### config.mk
export PLATFORM = ihp-sg13g2
export DESIGN_NAME = time_cmd_scheduler_flat
export DESIGN_NICKNAME = d
export VERILOG_FILES = /design/src/rtl/time_cmd_scheduler_if.sv /design/src/rtl/time_cmd_scheduler.sv /design/src/flat_wrapper.sv
export SDC_FILE = /design/constraint.sdc
export NUM_CORES = 1
export LEC_CHECK = 0
export BUFFER_PORTS_ARGS = -buffer_cell sg13g2_buf_2
export CAP_MARGIN = 20
export CORE_MARGIN = 22
export CORE_UTILIZATION = 53
export CTS_BUF_LIST = sg13g2_buf_2
export CTS_CLUSTER_SIZE = 6
export DETAILED_ROUTE_END_ITERATION = 6
export HOLD_SLACK_MARGIN = 0.1
export PLACE_DENSITY_LB_ADDON = 0.1
export SYNTH_ARGS = -nofsm -noshare
export SYNTH_HDL_FRONTEND = slang
export SYNTH_SLANG_ARGS = --single-unit
### constraint.sdc
create_clock -name clk -period 1.68 [get_ports clk]
set_clock_uncertainty 0.05 [all_clocks]
set_input_delay 0.336 -clock clk [delete_from_list [all_inputs] [get_ports clk]]
set_output_delay 0.336 -clock clk [all_outputs]
set_load 0.02 [all_outputs]
### src/rtl/time_cmd_scheduler_if.sv
// UART receive byte stream into the command scheduler (valid/ready handshake).
interface time_cmd_scheduler_if;
   logic [7:0] rx_data;
   logic       rx_valid;
   logic       rx_ready;

   modport master (output rx_data, output rx_valid, input rx_ready);
   modport slave  (input rx_data, input rx_valid, output rx_ready);
endinterface

### src/rtl/time_cmd_scheduler.sv
// Command scheduler: decodes UART command bytes into a 4-entry FIFO, arbitrates them
// against button events and issues one mode-gated control pulse per issue slot.
module time_cmd_scheduler #(
   parameter int unsigned GAP_CYCLES = 4
) (
   input  logic                clk,
   input  logic                rst,
   time_cmd_scheduler_if.slave rx,
   input  logic                btn_L,
   input  logic                btn_R,
   input  logic                btn_U,
   input  logic                btn_D,
   input  logic [1:0]          mode,
   output logic                o_runstop,
   output logic                o_clear,
   output logic                o_secup,
   output logic                o_minup,
   output logic                o_hourup,
   output logic                o_digit_mode,
   output logic                o_watch_mode,
   output logic                o_cmd_err
);

   localparam int unsigned DEPTH = 4;
   localparam int unsigned PW    = 2;
   localparam int unsigned CW    = 3;
   localparam int unsigned GW    = (GAP_CYCLES > 1) ? $clog2(GAP_CYCLES) : 1;
   localparam int unsigned NP    = 5;
   localparam int unsigned P_RUN  = 0;
   localparam int unsigned P_CLR  = 1;
   localparam int unsigned P_SEC  = 2;
   localparam int unsigned P_MIN  = 3;
   localparam int unsigned P_HOUR = 4;

   typedef enum logic [2:0] {
      CMD_RUN, CMD_CLR, CMD_SEC, CMD_MIN, CMD_HOUR, CMD_DIG, CMD_WAT, CMD_REL
   } cmd_e;
   typedef enum logic [1:0] {ST_IDLE, ST_ISSUE, ST_GAP} state_e;
   typedef enum logic [1:0] {OVR_NONE, OVR_DIG, OVR_WAT, OVR_REL} ovr_op_e;

   state_e          state_q, state_d;
   logic [GW-1:0]   gap_q, gap_d;
   logic [3:0]      pend_q, pend_d;
   cmd_e            mem_q [DEPTH];
   cmd_e            mem_d [DEPTH];
   logic [PW-1:0]   wr_q, wr_d, rd_q, rd_d;
   logic [CW-1:0]   cnt_q, cnt_d;
   logic [NP-1:0]   pulse_q, pulse_d;
   logic            err_q, err_d;
   ovr_op_e         ovr_op_q, ovr_op_d;
   logic [1:0]      ovr_en_q, ovr_en_d;
   logic [1:0]      ovr_val_q, ovr_val_d;
   logic [1:0]      mode_prev_q, mode_prev_d;

   logic [7:0]      rx_up;
   logic            rx_known;
   cmd_e            rx_cmd;
   logic            fifo_full;
   logic            push, pop;
   logic            can_sel;
   logic [1:0]      mode_edge, ovr_act, eff;
   logic            wm;
   logic [3:0]      pend_clr;
   cmd_e            head;

   // Case-insensitive decode of the incoming command byte
   always_comb begin
      rx_up    = rx.rx_data & 8'hDF;
      rx_known = 1'b1;
      rx_cmd   = CMD_RUN;
      case (rx_up)
         8'h52:   rx_cmd = CMD_RUN;
         8'h43:   rx_cmd = CMD_CLR;
         8'h53:   rx_cmd = CMD_SEC;
         8'h4D:   rx_cmd = CMD_MIN;
         8'h48:   rx_cmd = CMD_HOUR;
         8'h44:   rx_cmd = CMD_DIG;
         8'h57:   rx_cmd = CMD_WAT;
         8'h58:   rx_cmd = CMD_REL;
         default: rx_known = 1'b0;
      endcase
   end

   assign fifo_full   = (cnt_q == CW'(DEPTH));
   assign rx.rx_ready = ~fifo_full;
   assign push        = rx.rx_valid & ~fifo_full & rx_known;
   assign head        = mem_q[rd_q];

   // A switch edge masks the override in the same cycle it clears it
   always_comb begin
      mode_edge    = mode ^ mode_prev_q;
      ovr_act      = ovr_en_q & ~mode_edge;
      eff          = (ovr_act & ovr_val_q) | (~ovr_act & mode);
      wm           = eff[1];
      o_digit_mode = eff[0];
      o_watch_mode = eff[1];
   end

   always_comb begin
      state_d     = state_q;
      gap_d       = gap_q;
      pulse_d     = '0;
      err_d       = rx.rx_valid & ~fifo_full & ~rx_known;
      ovr_op_d    = OVR_NONE;
      ovr_en_d    = ovr_en_q;
      ovr_val_d   = ovr_val_q;
      mode_prev_d = mode;
      pend_clr    = '0;
      pop         = 1'b0;
      mem_d       = mem_q;
      wr_d        = wr_q;
      rd_d        = rd_q;
      cnt_d       = cnt_q;

      case (state_q)
         ST_ISSUE: begin
            state_d = ST_GAP;
            gap_d   = GW'(GAP_CYCLES - 1);
            case (ovr_op_q)
               OVR_DIG: begin ovr_en_d[0] = 1'b1; ovr_val_d[0] = ~eff[0]; end
               OVR_WAT: begin ovr_en_d[1] = 1'b1; ovr_val_d[1] = ~eff[1]; end
               OVR_REL: ovr_en_d = '0;
               default: ;
            endcase
         end
         ST_GAP: begin
            if (gap_q != '0) gap_d = gap_q - GW'(1);
            else             state_d = ST_IDLE;
         end
         default: ;
      endcase

      // Selection runs in IDLE and in the final GAP cycle so slots are GAP_CYCLES+1 apart
      can_sel = (state_q == ST_IDLE) || ((state_q == ST_GAP) && (gap_q == '0));
      if (can_sel && (pend_q != '0)) begin
         state_d = ST_ISSUE;
         if (pend_q[0]) begin
            pend_clr[0] = 1'b1;
            pulse_d[P_RUN] = ~wm;
         end else if (pend_q[1]) begin
            pend_clr[1] = 1'b1;
            if (wm) pulse_d[P_MIN] = 1'b1;
            else    pulse_d[P_CLR] = 1'b1;
         end else if (pend_q[2]) begin
            pend_clr[2] = 1'b1;
            pulse_d[P_SEC] = wm;
         end else begin
            pend_clr[3] = 1'b1;
            pulse_d[P_HOUR] = wm;
         end
      end else if (can_sel && (cnt_q != '0)) begin
         state_d = ST_ISSUE;
         pop     = 1'b1;
         case (head)
            CMD_RUN:  if (!wm) pulse_d[P_RUN]  = 1'b1; else err_d = 1'b1;
            CMD_CLR:  if (!wm) pulse_d[P_CLR]  = 1'b1; else err_d = 1'b1;
            CMD_SEC:  if (wm)  pulse_d[P_SEC]  = 1'b1; else err_d = 1'b1;
            CMD_MIN:  if (wm)  pulse_d[P_MIN]  = 1'b1; else err_d = 1'b1;
            CMD_HOUR: if (wm)  pulse_d[P_HOUR] = 1'b1; else err_d = 1'b1;
            CMD_DIG:  ovr_op_d = OVR_DIG;
            CMD_WAT:  ovr_op_d = OVR_WAT;
            default:  ovr_op_d = OVR_REL;
         endcase
      end

      ovr_en_d = ovr_en_d & ~mode_edge;
      pend_d   = (pend_q & ~pend_clr) | {btn_D, btn_U, btn_L, btn_R};

      if (push) begin
         mem_d[wr_q] = rx_cmd;
         wr_d        = wr_q + PW'(1);
      end
      if (pop) rd_d = rd_q + PW'(1);
      case ({push, pop})
         2'b10:   cnt_d = cnt_q + CW'(1);
         2'b01:   cnt_d = cnt_q - CW'(1);
         default: cnt_d = cnt_q;
      endcase
   end

   always_ff @(posedge clk or negedge rst) begin
      if (!rst) begin
         state_q     <= ST_IDLE;
         gap_q       <= '0;
         pend_q      <= '0;
         mem_q       <= '{default: CMD_RUN};
         wr_q        <= '0;
         rd_q        <= '0;
         cnt_q       <= '0;
         pulse_q     <= '0;
         err_q       <= 1'b0;
         ovr_op_q    <= OVR_NONE;
         ovr_en_q    <= '0;
         ovr_val_q   <= '0;
         mode_prev_q <= '0;
      end else begin
         state_q     <= state_d;
         gap_q       <= gap_d;
         pend_q      <= pend_d;
         mem_q       <= mem_d;
         wr_q        <= wr_d;
         rd_q        <= rd_d;
         cnt_q       <= cnt_d;
         pulse_q     <= pulse_d;
         err_q       <= err_d;
         ovr_op_q    <= ovr_op_d;
         ovr_en_q    <= ovr_en_d;
         ovr_val_q   <= ovr_val_d;
         mode_prev_q <= mode_prev_d;
      end
   end

   assign o_runstop = pulse_q[P_RUN];
   assign o_clear   = pulse_q[P_CLR];
   assign o_secup   = pulse_q[P_SEC];
   assign o_minup   = pulse_q[P_MIN];
   assign o_hourup  = pulse_q[P_HOUR];
   assign o_cmd_err = err_q;

endmodule
### src/flat_wrapper.sv
// flat-port wrapper written by rule: the top's interface ports become plain ports
module time_cmd_scheduler_flat 
#(
   parameter int unsigned GAP_CYCLES = 4
)
  (clk, rst, btn_L, btn_R, btn_U, btn_D, mode, o_runstop, o_clear, o_secup, o_minup, o_hourup, o_digit_mode, o_watch_mode, o_cmd_err, rx_rx_data, rx_rx_valid, rx_rx_ready);
  time_cmd_scheduler_if rx_i ();
  input  logic clk;
  input  logic rst;
  input  logic btn_L;
  input  logic btn_R;
  input  logic btn_U;
  input  logic btn_D;
  input  logic [1:0] mode;
  output logic o_runstop;
  output logic o_clear;
  output logic o_secup;
  output logic o_minup;
  output logic o_hourup;
  output logic o_digit_mode;
  output logic o_watch_mode;
  output logic o_cmd_err;
  input wire logic [$bits(rx_i.rx_data)-1:0] rx_rx_data;
  input wire logic [$bits(rx_i.rx_valid)-1:0] rx_rx_valid;
  output wire logic [$bits(rx_i.rx_ready)-1:0] rx_rx_ready;
  assign rx_i.rx_data = rx_rx_data;
  assign rx_i.rx_valid = rx_rx_valid;
  assign rx_rx_ready = rx_i.rx_ready;
  time_cmd_scheduler #(.GAP_CYCLES(GAP_CYCLES)) u_core (.clk(clk), .rst(rst), .rx(rx_i), .btn_L(btn_L), .btn_R(btn_R), .btn_U(btn_U), .btn_D(btn_D), .mode(mode), .o_runstop(o_runstop), .o_clear(o_clear), .o_secup(o_secup), .o_minup(o_minup), .o_hourup(o_hourup), .o_digit_mode(o_digit_mode), .o_watch_mode(o_watch_mode), .o_cmd_err(o_cmd_err));
endmodule
# Yosys cells after proc, flatten, opt, wreduce, memory -nomap -nowiden
# Index checks and enable logic that the tools add are counted.
[word_totals]
register_bits = 41
inputBits = 17
wordCells = 143
[classes]
addsub = 5
order_cmp = 3
n_eq_ne = 24
muxes = 52
n_bitwise = 20
n_reduce_logical = 22
[ops]
columns = ["operator", "count"]
rows = [
  ["7-bit by 6-bit equality test with 1-bit output (second input constant)", 8],
  ["1-bit 2-to-1 mux", 25],
  ["3-bit one-hot mux with 7 select lines", 1],
  ["2-bit 2-to-1 mux", 8],
  ["12-bit bitwise mux", 1],
  ["3-bit equality test (second input constant)", 4],
  ["3-bit 2-to-1 mux", 4],
  ["5-bit 2-to-1 mux", 2],
  ["2-bit bitwise AND", 4],
  ["2-bit equality test (second input constant)", 4],
  ["4-bit 2-to-1 mux", 2],
  ["2-bit one-hot mux with 2 select lines", 2],
  ["2-bit AND reduction", 4],
  ["4-bit nonzero test", 2],
  ["8-bit OR reduction", 1],
  ["3-bit binary-select mux with 2-bit select", 1],
  ["3-bit demux with 2-bit select", 1],
  ["2-bit by 1-bit equality test with 1-bit output (second input constant)", 3],
  ["3-bit by 2-bit equality test with 1-bit output (second input constant)", 2],
  ["3-bit >= comparator (second input constant)", 2],
  ["2-bit NOT with 3-bit output", 2],
  ["1-bit one-hot mux with 2 select lines", 3],
  ["2-bit one-hot mux with 3 select lines", 1],
  ["3-bit one-hot mux with 2 select lines", 1],
  ["25 further kinds", 38],
]

# Longest topological paths before layout
# Gate-level depths: netlist of the first run.
[logic_depth]
depth_word = 10
mapped_depth = 6

# Worst setup path before layout of the first run
# OpenSTA, ideal clock, no wires.
[synth_timing]
kind = "input -> register"
startpoint = "input rx_rx_data[2]"
endpoint = "register u_core.mem_q[4] (netlist name)"
setup_ns = 0.123
arrival_time_ns = 1.183
required_time_ns = 1.507
slack_ns = 0.324
cell_stages = 6
cell_sequence = "nor2b_2 -> nand4_1 -> nand4_1 -> buf_8 -> nand4_1 -> mux2_2"
[synth_between]
elab_chain_len = 4
[synth_lines]
columns = ["item", "line_no", "rtl"]
rows = [
  ["start, declared", "flat_wrapper.sv:23", "input wire logic [$bits(rx_i.rx_data)-1:0] rx_rx_data;"],
  ["7-bit by 6-bit equality test with 1-bit output", "time_cmd_scheduler.sv:71", "case (rx_up)"],
  ["8-bit OR reduction (no source line)", "-", ""],
  ["1-bit 2-to-1 mux", "time_cmd_scheduler.sv:71", ""],
  ["1-bit bitwise AND", "time_cmd_scheduler.sv:86", "assign push = rx.rx_valid & ~fifo_full & rx_known;"],
  ["end signal, assigned", "time_cmd_scheduler.sv:200", "mem_q <= mem_d;"],
  ["end, declared", "time_cmd_scheduler.sv:44", "cmd_e mem_q [DEPTH];"],
]
# Parallel ways exist; a longest one is shown, timed or not.
# A chain may end at the register's enable or synchronous reset.

# Worst setup path in the final report of the first run
[layout_timing]
startpoint = "register u_core.cnt_q[0]"
endpoint = "register u_core.mem_q[4] (netlist name)"
[layout_between]
elab_chain_len = 4
[layout_lines]
columns = ["item", "line_no", "rtl"]
rows = [
  ["start, declared", "time_cmd_scheduler.sv:47", "logic [CW-1:0] cnt_q, cnt_d;"],
  ["start signal, assigned", "time_cmd_scheduler.sv:203", "cnt_q <= cnt_d;"],
  ["3-bit equality test", "time_cmd_scheduler.sv:84", "assign fifo_full = (cnt_q == CW'(DEPTH));"],
  ["1-bit NOT", "time_cmd_scheduler.sv:86", ""],
  ["1-bit bitwise AND (2 in series)", "time_cmd_scheduler.sv:86", ""],
]
# No other way between the ends.

==> summary.txt, run 1 <==
Placement
  • Dpl ws: 0.0702 ns
  • Final HPWL DP: 4.76 mm
  • GPL Wtd Cong: 0.517
  • I/O Buffers: 24

Floorplan
  • Chip Height: 128 µm
  • Die area: 0.0164 mm²
  • Core area: 0.00695 mm²
  • Die Wd: 128 µm
  • IO Pins: 26
  • Starting Density: 53.9%
  • N_taps: 0
  • # rows: 22

Clock tree
  • Clock slew at reported path FFs: 0.06 ns
  • Post-CTS setup buffers: 0
  • CTS tree: done
  • Worst-skew pair later-pin latency: 0.25 ns
  • CTS sink cnt: 41
  • Hold_buf cts: 0
  • Clock Tree Buf Depth: 2
  • Htree depth: 3
  • CTS Buf Count: 9
  • Root Driver: buf_2
  • Post_cts resized: 0

Critical path
  • CP Max Fanout: 8
  • R2r startpoint: u_core.cnt_q[0]
  • Setup crit end kind: flop
  • Setup Crit Path Kind: reg -> reg
  • Worst Path Required: 1.76 ns
  • CP Launch Type: flop
  • WP data arrival: 1.50 ns
  • Critical path startpoint: u_core.cnt_q[0]

Synthesis
  • Cells after Synth: 203
  • Post-synthesis sequential area ratio: 53.6%
  • Syn_nets: 220
  • Main synth FF type: dfrbpq_1
  • Distinct cells, synth: 31
  • Yosys warns: 1
  • #FFs+latches synth: 41
  • Avg Cell Area, Syn: 18.4 µm²
  • Cell area after synthesis: 0.00374 mm²

Hold path
  • Min-delay src: mode[0]
  • Worst min-delay path category: in -> reg

Pwr
  • Switch share: 18.1%
  • Clk pwr share: 17.1%
  • Sequential share of power: 74.3%
  • Gate power share: 8.6%
  • LEAKAGE: 0.194 µW
  • VDD IR max: 3.75 mV
  • NetSw: 343 µW
  • P_int: 1560 µW
  • PD cells: 459 mW/mm²

Timing
  • Min Clock Period, post-route: 1.42 ns
  • Slew margin rel.: 88.4%
  • Final Setup Violations: 0
  • Final hold violation count: 0
  • Max-fanout violation count: 0
  • RSZ-0062 raised after global routing: false
  • Fmax: 706 MHz
  • Max-slew violation count: 0
  • Fin Hold WS: 0.144 ns
  • Worst-margin pin slew: 0.292 ns
  • Final worst path period share: 84.4%
  • Setup TNS: 0 ns
  • PnR worst setup slack: 0.263 ns

Route
  • Antenna-violating nets left: 0
  • Residual DRC count: 0
  • DR vias: 1597
  • Final WL: 5.95 mm
  • Iter 0 DRT Violations: 70
  • DR vias/cell: 6.31
  • DRT Pass-1 Iters: 4
  • WL/cell: 23.5 µm

Global routing
  • Pin count of the biggest net entering global routing: 9
  • Initial antenna violation count: 0
  • First-pass GRT wire length: 9.78 mm
  • Global route overflow: 0
  • Vias in the first global route: 1625
  • GRT Total Usage: 5.38%

Final layout
  • Seq. cell area: 0.00201 mm²
  • Most frequent cells in the layout: dfrbpq_1, buf_2, nor2_1, inv_1, buf_1
  • Core utilization of the finished layout: 59.6%
  • Final #Nets: 265
  • Area Growth Syn to Fin: 10.5%
  • Antenna diodes: 0
  • Layout fillers: 374
  • Multi-input combinational cell area: 0.00162 mm²
  • Most common cell after layout, fill and taps aside: dfrbpq_1
  • Share of cells above drive strength 1: 15.0%

Outcome
  • Outcome: complete, no violations

Run
  • Max Cap Viol: 0
[critical path, cell delays in order (launching register included)]
cell and delay (ns):
dfrbpq_1 0.27, or2_1 0.15, o21ai_1 0.09, nor2_1 0.19, nand4_1 0.33, mux2_2 0.22
[layout make-up]
type | instances | area share (%)
Multi-Input combinational cell | 145 | 39.2
Clock buffer | 9 | 1.97
Sequential cell | 41 | 48.6
Inverter | 14 | 1.84
Clock inverter | 7 | 0.921
Timing Repair Buffer | 37 | 7.54
[logic make-up (layout without fill, tap and decap cells)]
logic type	Yosys count	count (layout)	synth area share (%)
AND/OR/NAND/NOR	85	85	20.6
multiplexers	16	16	9.50
AO/OA/AOI/OAI	35	35	9.64
buffers and inverters	17	67	3.10
XOR/XNOR	9	9	3.49
flip-flops	41	41	53.6
[stage by stage]
stage / cell area [µm²] / instances / total power (µW)
after global placement: 4020 / 237 / 1580
after detailed placement: 4020 / 237 / 1590
after global routing: 4140 / 253 / 1960
after floorplan: 3740 / 203 / 1530
final: 4140 / 253 / 1900
after CTS: 4140 / 253 / 1910
[power by group through the flow]
stage	clock (µW)	sequential (µW)	combinational, µW
floorplan	0	1420	108
global placement	0	1430	155
global route	367	1410	182
detailed placement	0	1430	161
CTS	337	1410	164
finish	325	1410	163
[state kept, by name (all words and copies together) (netlist names)]
register	cells
u_core.mem_q	12
u_core.pulse_q	5
u_core.pend_q	4
u_core.cnt_q	3
u_core.gap_q	2
u_core.mode_prev_q	2
u_core.ovr_en_q	2
u_core.ovr_op_q	2
u_core.ovr_val_q	2
u_core.rd_q	2
u_core.state_q	2
u_core.wr_q	2
u_core.o_cmd_err	1
[synth_stat cells, drive strengths merged (3+ instances only)]
master / instances / share of area, %
and2: 5 / 1.2
o21ai: 9 / 2.2
dfrbpq: 41 / 54
nor2b: 9 / 2.3
xnor2: 6 / 2.3
xor2: 3 / 1.2
buf: 3 / 1.1
nand2b: 10 / 2.4
nand3: 3 / 0.73
or2: 5 / 1.2
nor2: 22 / 4.3
a21o: 6 / 2.0
a22oi: 6 / 1.7
mux2: 13 / 6.4
inv: 14 / 2.0
nand2: 10 / 1.9
a21oi: 12 / 2.9
nand4: 9 / 2.6
mux4: 3 / 3.1
[per-layer routing]
metal,wire length [µm],GRT usage [%],up-vias
Metal2,3330,14.4,717
Metal3,2490,7.92,37
Metal5,7,0,-
Metal1,-,-,841
Metal4,118,0.0884,2
[worst paths after layout]
| path | slack (ns) | depth (start not counted) | to |
|---|---|---|---|
| setup reg to reg | 0.26 | 5 | u_core.mem_q[4] |
| hold reg to reg | 0.27 | 2 | u_core.gap_q[0] |
| setup / recovery | 0.26 | 5 | u_core.mem_q[4] |
| hold / removal | 0.14 | 1 | u_core.mode_prev_q[0] |
| max in group asynchronous | 0.83 | 3 | u_core.mem_q[7] |
| min in group asynchronous | 0.25 | 1 | u_core.ovr_op_q[1] |
Power figures use the tool's default switching activity.
==> inputs of run 2 (changes only) <==
- clock period: 1.68 -> 1.23 ns (I/O delays scaled with it)
==> run 2 against run 1 <==
Net effect:
- first-iteration DRC count increased by 60%
- register-to-register slack got worse by 0.17 ns
- combinational power up 88%
- sequential share of layout area down 4.0 points
- critical endpoint is now o_watch_mode
- largest cell class unchanged
- largest power group unchanged
==> summary.txt, run 2 (synthesis gave the netlist of run 1 again) <==
Global routing
  • Vias in the first global route: 1763
  • GRT Total Usage: 5.93%
  • Global route overflow: 0
  • Pin count of the biggest net entering global routing: 9
  • Initial antenna violation count: 0
  • First-pass GRT wire length: 10.7 mm

Hold path
  • Worst min-delay path category: in -> reg
  • Hold depth: 2
  • Min-delay src: btn_D
  • Worst Hold Path EP: u_core.pend_q[3]

Critical path
  • Setup crit end kind: output pin
  • Family with the most delay on the worst path: compound AO/OA/AOI/OAI gates
  • R2r startpoint: u_core.pend_q[3]
  • CP Max Fanout: 3
  • WP data arrival: 0.89 ns
  • Crit path buffers/inverters: 2
  • RR Endpoint: u_core.pulse_q[3]
  • Setup Crit Path Kind: reg -> out
  • CP Launch Type: flop
  • Delay of the slowest critical-path stage: 0.21 ns
  • Critical path's slowest cell: dfrbpq_2
  • R2r setup slk: 0.09 ns
  • Reg2Reg Depth: 7
  • Worst Path Required: 0.93 ns
  • Cell Chain, Critical Path: a21o_1 > a22oi_1 > inv_2 > buf_8

Run
  • Max Cap Viol: 0

Final layout
  • Most frequent cells in the layout: buf_2, dfrbpq_1, buf_1, nor2_1, inv_1
  • Antenna diodes: 0
  • Number of flip-flops in the largest register: 12
  • Register with the most flip-flops: u_core.mem_q
  • Layout Cells excl Fill: 288
  • Layout fillers: 340
  • Final #Nets: 300
  • Area Growth Syn to Fin: 21.2%
  • Regs by FF count: u_core.mem_q x12, u_core.pulse_q x5, u_core.pend_q x4
  • Most common cell after layout, fill and taps aside: buf_2
  • Share of cells above drive strength 1: 20.1%

Floorplan
  • N_taps: 0
  • # rows: 22
  • Chip Height: 128 µm
  • Die area: 0.0164 mm²
  • Die Wd: 128 µm
  • Starting Density: 53.9%
  • IO Pins: 26
  • Core area: 0.00695 mm²

Timing
  • Fin Hold WS: 0.125 ns
  • Max-fanout violation count: 0
  • Fmax: 846 MHz
  • Final Setup Violations: 0
  • Min Clock Period, post-route: 1.18 ns
  • Final hold violation count: 0
  • RSZ-0062 raised after global routing: true
  • Slew margin rel.: 90.8%
  • Worst-margin pin slew: 0.232 ns
  • Final worst path period share: 96.1%
  • Max-slew violation count: 0

Route
  • Final WL: 6.56 mm
  • DR vias: 1746
  • Iter 0 DRT Violations: 112
  • WL/cell: 22.8 µm
  • DR vias/cell: 6.06
  • DRT Pass-1 Iters: 4
  • Metal3 Wirelength: 2.68 mm
  • Residual DRC count: 0
  • WL Metal2: 3.76 mm
  • DR WL Metal4: 112 µm
  • Antenna-violating nets left: 0

Placement
  • I/O Buffers: 24
  • GPL Wtd Cong: 0.537
  • Placed Instances: 262
  • Final HPWL DP: 5.14 mm

Pwr
  • VDD IR max: 6.17 mV
  • P_int: 2170 µW
  • Gate power share: 11.5%
  • LEAKAGE: 0.176 µW
  • NetSw: 510 µW
  • Sequential share of power: 71.2%
  • Switch share: 19.0%
  • PD cells: 591 mW/mm²
  • Clk pwr share: 17.4%

Outcome
  • Outcome: complete, no violations

Clock tree
  • Htree depth: 3
  • CTS sink cnt: 41
  • Clock slew at reported path FFs: 0.07 ns
  • Root Driver: buf_2
  • Clock Tree Buf Depth: 2
  • CTS Buf Count: 9
  • Worst-skew pair later-pin latency: 0.26 ns
  • CTS tree: done
==> run 2: changes by cell type in the layout (fill, tap and decap cells not counted), sizes merged <==
cell / delta
buf: +30
dlygate4sd3: +5
==> run 2: worst max-delay path by stage <==
stage,slack [ns],startpoint,cells past startpoint,to
floorplan,0.02,rx_rx_data[2],6,u_core.mem_q[4]
global placement,-0.06,rx_rx_data[2],7,u_core.mem_q[4]
detailed placement,-0.12,rx_rx_data[2],7,u_core.mem_q[5]
CTS,0.02,u_core.ovr_val_q[1],4,o_watch_mode
global route,-0.02,u_core.ovr_val_q[1],4,o_watch_mode
finish,0.05,u_core.ovr_val_q[1],4,o_watch_mode
==> run 2: final cells by class <==
| type | count | area, µm² | area share (%) |
|---|---|---|---|
| clock buffers | 9 | 81.6 | 1.80 |
| clock inverters | 7 | 38.1 | 0.839 |
| inverters | 14 | 78.0 | 1.72 |
| multi-input cells | 145 | 1630 | 36.0 |
| flip-flops and latches | 41 | 2020 | 44.5 |
| repair buffers | 72 | 686 | 15.1 |
==> run 2: metrics by stage <==
step | cell area [µm²] | TNS [ns] | total power, µW | util [%] | setup WS (ns)
floorplan | 3740 | 0 | 2090 | - | 0.0158
CTS | 4470 | 0 | 2670 | 64.3 | 0.0242
detailed placement | 4250 | -1.18 | 2220 | 61.2 | -0.119
finish | 4540 | 0 | 2680 | 65.4 | 0.0475
global placement | 4250 | -0.435 | 2190 | 61.2 | -0.0617
global route | 4540 | -0.0318 | 2780 | 65.4 | -0.0239
==> run 2: power groups by stage <==
stage	Sequential, µW	Combinational [µW]	Clock [µW]
after global routing	1910	344	527
after floorplan	1940	148	0
final	1910	307	466
after global placement	1930	262	0
after detailed placement	1940	281	0
after CTS	1900	294	477
==> run 2: layer usage <==
metal / vias to the layer above / part of all wire (%) / track usage (%)
Metal2: 799 / 57 / 16.6
Metal5: - / 0.076 / 0
Metal1: 910 / - / -
Metal3: 35 / 41 / 8.23
Metal4: 2 / 1.7 / 0
==> run 2: repair_timing <==
item / in CTS / in global routing
hold endpoints to repair: 4 / 1
endpoints found under the setup margin: 8 / 11
pin swaps: 2 / 8
resized for setup: 2 / 9
setup buffers: 2 / 3
hold buffers: 4 / 1
==> run 2: worst reg2reg max path, delay by kind of cell (launching register included) <==
| kind | cells | stage delay [ns] |
|---|---|---|
| AO/OA/AOI/OAI | 1 | 0.07 |
| buffers and inverters | 2 | 0.19 |
| flip-flops | 1 | 0.21 |
| AND/OR/NAND/NOR | 4 | 0.51 |
==> inputs of run 3 (changes only) <==
--- a/constraint.sdc
+++ b/constraint.sdc
@@ -4,2 +4,2 @@
 set_output_delay 0.246 -clock clk [all_outputs]
-set_load 0.02 [all_outputs]
+set_load 0.01 [all_outputs]
==> run 3 against run 2 <==
Net effect:
- non-clock buffer count unchanged
- worst setup slack worse by 0.0032 ns
- clock-buffer cell count stayed put
- sequential share of layout area grew 0.14 points
- register-to-register slack barely moved
- maximum frequency fell by 0.27%
- die area did not move
- final cell count did not move
- combinational power shrank 1%
- cell area fell by 0.32%
- clock power hardly changed
- critical path type unchanged
- critical endpoint unchanged
- largest power group unchanged
==> summary.txt, run 3 (synthesis gave the netlist of run 1 again) <==
Outcome
  • Outcome: complete, no violations

Clock tree
  • Worst-skew pair later-pin latency: 0.26 ns
  • Htree depth: 3
  • CTS sink cnt: 41
  • CTS tree: done
  • Root Driver: buf_2
  • CTS Buf Count: 9
  • Clock Tree Buf Depth: 2
  • Clock slew at reported path FFs: 0.07 ns

Critical path
  • Worst Path Required: 0.93 ns
  • Critical path's slowest cell: dfrbpq_2
  • CP Launch Type: flop
  • Delay of the slowest critical-path stage: 0.21 ns
  • R2r startpoint: u_core.pend_q[3]
  • Setup Crit Path Kind: reg -> out
  • WP data arrival: 0.89 ns
  • Setup crit end kind: output pin
  • Critical path startpoint: u_core.ovr_val_q[1]
  • Cell Chain, Critical Path: a21o_1 > a22oi_1 > inv_1 > buf_2
  • CP Max Fanout: 3

Final layout
  • Most common cell after layout, fill and taps aside: buf_2
  • Share of cells above drive strength 1: 20.1%
  • Register with the most flip-flops: u_core.mem_q
  • Number of flip-flops in the largest register: 12
  • Area Growth Syn to Fin: 20.8%
  • Antenna diodes: 0
  • Final #Nets: 300
  • Most frequent cells in the layout: buf_2, dfrbpq_1, buf_1, inv_1, nor2_1
  • Regs by FF count: u_core.mem_q x12, u_core.pulse_q x5, u_core.pend_q x4
  • Layout fillers: 339
  • Final instance area: 0.00453 mm²

Placement
  • GPL Wtd Cong: 0.537
  • I/O Buffers: 24
  • Placed Area: 0.00425 mm²
  • Final HPWL DP: 5.14 mm

Timing
  • Slew margin rel.: 90.7%
  • Max-slew violation count: 0
  • Min Clock Period, post-route: 1.19 ns
  • Final Setup Violations: 0
  • Setup TNS: 0 ns
  • Final worst path period share: 96.4%
  • Final hold violation count: 0
  • RSZ-0062 raised after global routing: true
  • Worst-margin pin slew: 0.233 ns
  • Max-fanout violation count: 0
  • Fmax: 843 MHz

Pwr
  • Sequential share of power: 71.3%
  • Switch share: 19.0%
  • Gate power share: 11.3%
  • NetSw: 508 µW
  • VDD IR max: 6.10 mV
  • Tot Pwr: 2680 µW
  • PD cells: 591 mW/mm²
  • P_int: 2170 µW
  • Clk pwr share: 17.4%
  • LEAKAGE: 0.177 µW

Hold path
  • Min-delay src: btn_D
  • Worst min-delay path category: in -> reg

Route
  • WL Metal2: 3.74 mm
  • DRT Pass-1 Iters: 4
  • Metal3 Wirelength: 2.67 mm
  • DR vias: 1765
  • DR vias/cell: 6.13
  • Antenna-violating nets left: 0
  • WL/cell: 22.8 µm
  • Residual DRC count: 0
  • Iter 0 DRT Violations: 117
  • Final WL: 6.57 mm
  • DR WL Metal4: 154 µm

Floorplan
  • Die area: 0.0164 mm²
  • # rows: 22
  • N_taps: 0
  • Starting Density: 53.9%
  • Chip Height: 128 µm
  • IO Pins: 26
  • Die Wd: 128 µm
  • Core area: 0.00695 mm²

Global routing
  • First-pass GRT wire length: 10.7 mm
  • GRT Total Usage: 5.93%
  • Pin count of the biggest net entering global routing: 9
  • Initial antenna violation count: 0
  • Vias in the first global route: 1763
  • Global route overflow: 0

Run
  • Max Cap Viol: 0
-- run 3: worst max-delay path, delay by kind of cell (launching register included) --
family / cells / cell delay, ns
compound gates: 2 / 0.24
buf+inv: 2 / 0.19
flops: 1 / 0.21
-- run 3: through the flow --
stage               worst slack, ns  cells  utilization [%]  hold slack [ns]
finish                       0.0443    288             65.2            0.124
global route                -0.0172    288             65.2            0.102
CTS                          0.0379    284             64.3            0.101
detailed placement           -0.119    262             61.2            0.248
global placement            -0.0617    262             61.2            0.236
floorplan                    0.0158    203                -            0.224
-- run 3: final timing paths --
check,end,slack (ns),cells past startpoint
worst max-delay path,o_watch_mode,0.04,4
worst min-delay path,u_core.pend_q[3],0.12,2
worst max register to register,u_core.pulse_q[3],0.09,7
worst min register to register,u_core.gap_q[0],0.26,2
max in group asynchronous,u_core.state_q[0],0.60,3
min in group asynchronous,u_core.ovr_val_q[0],0.13,1
-- run 3: final cells by class --
| cell class | count | area, µm² | area share [%] |
|---|---|---|---|
| flip-flops and latches | 41 | 2020 | 44.7 |
| multi-input cells | 145 | 1630 | 36.1 |
| repair buffers | 72 | 673 | 14.9 |
| clock buffers | 9 | 81.6 | 1.80 |
| inverters | 14 | 76.2 | 1.68 |
| clock inverters | 7 | 38.1 | 0.842 |
-- run 3: timing repair --
item                                    in CTS  in global routing
hold endpoints to repair                     4                  1
pin swaps                                    2                  8
setup buffers                                2                  3
endpoints found under the setup margin       8                 11
hold buffers                                 4                  1
gates resized for setup                      2                  8
-- run 3: power by group through the flow --
stage	Combinational (µW)	Sequential (µW)	Clock, µW
2_1_floorplan	146	1940	0
3_3_place_gp	259	1930	0
3_5_place_dp	279	1940	0
4_1_cts	292	1900	477
5_1_grt	338	1910	526
6_report	303	1910	465
-- run 3: per-layer routing --
metal	track usage, %	up-vias	part of all wire [%]
Metal1	-	912	-
Metal2	16.6	798	57
Metal3	8.23	51	41
Metal4	0	4	2.3
Metal5	0	-	0.076
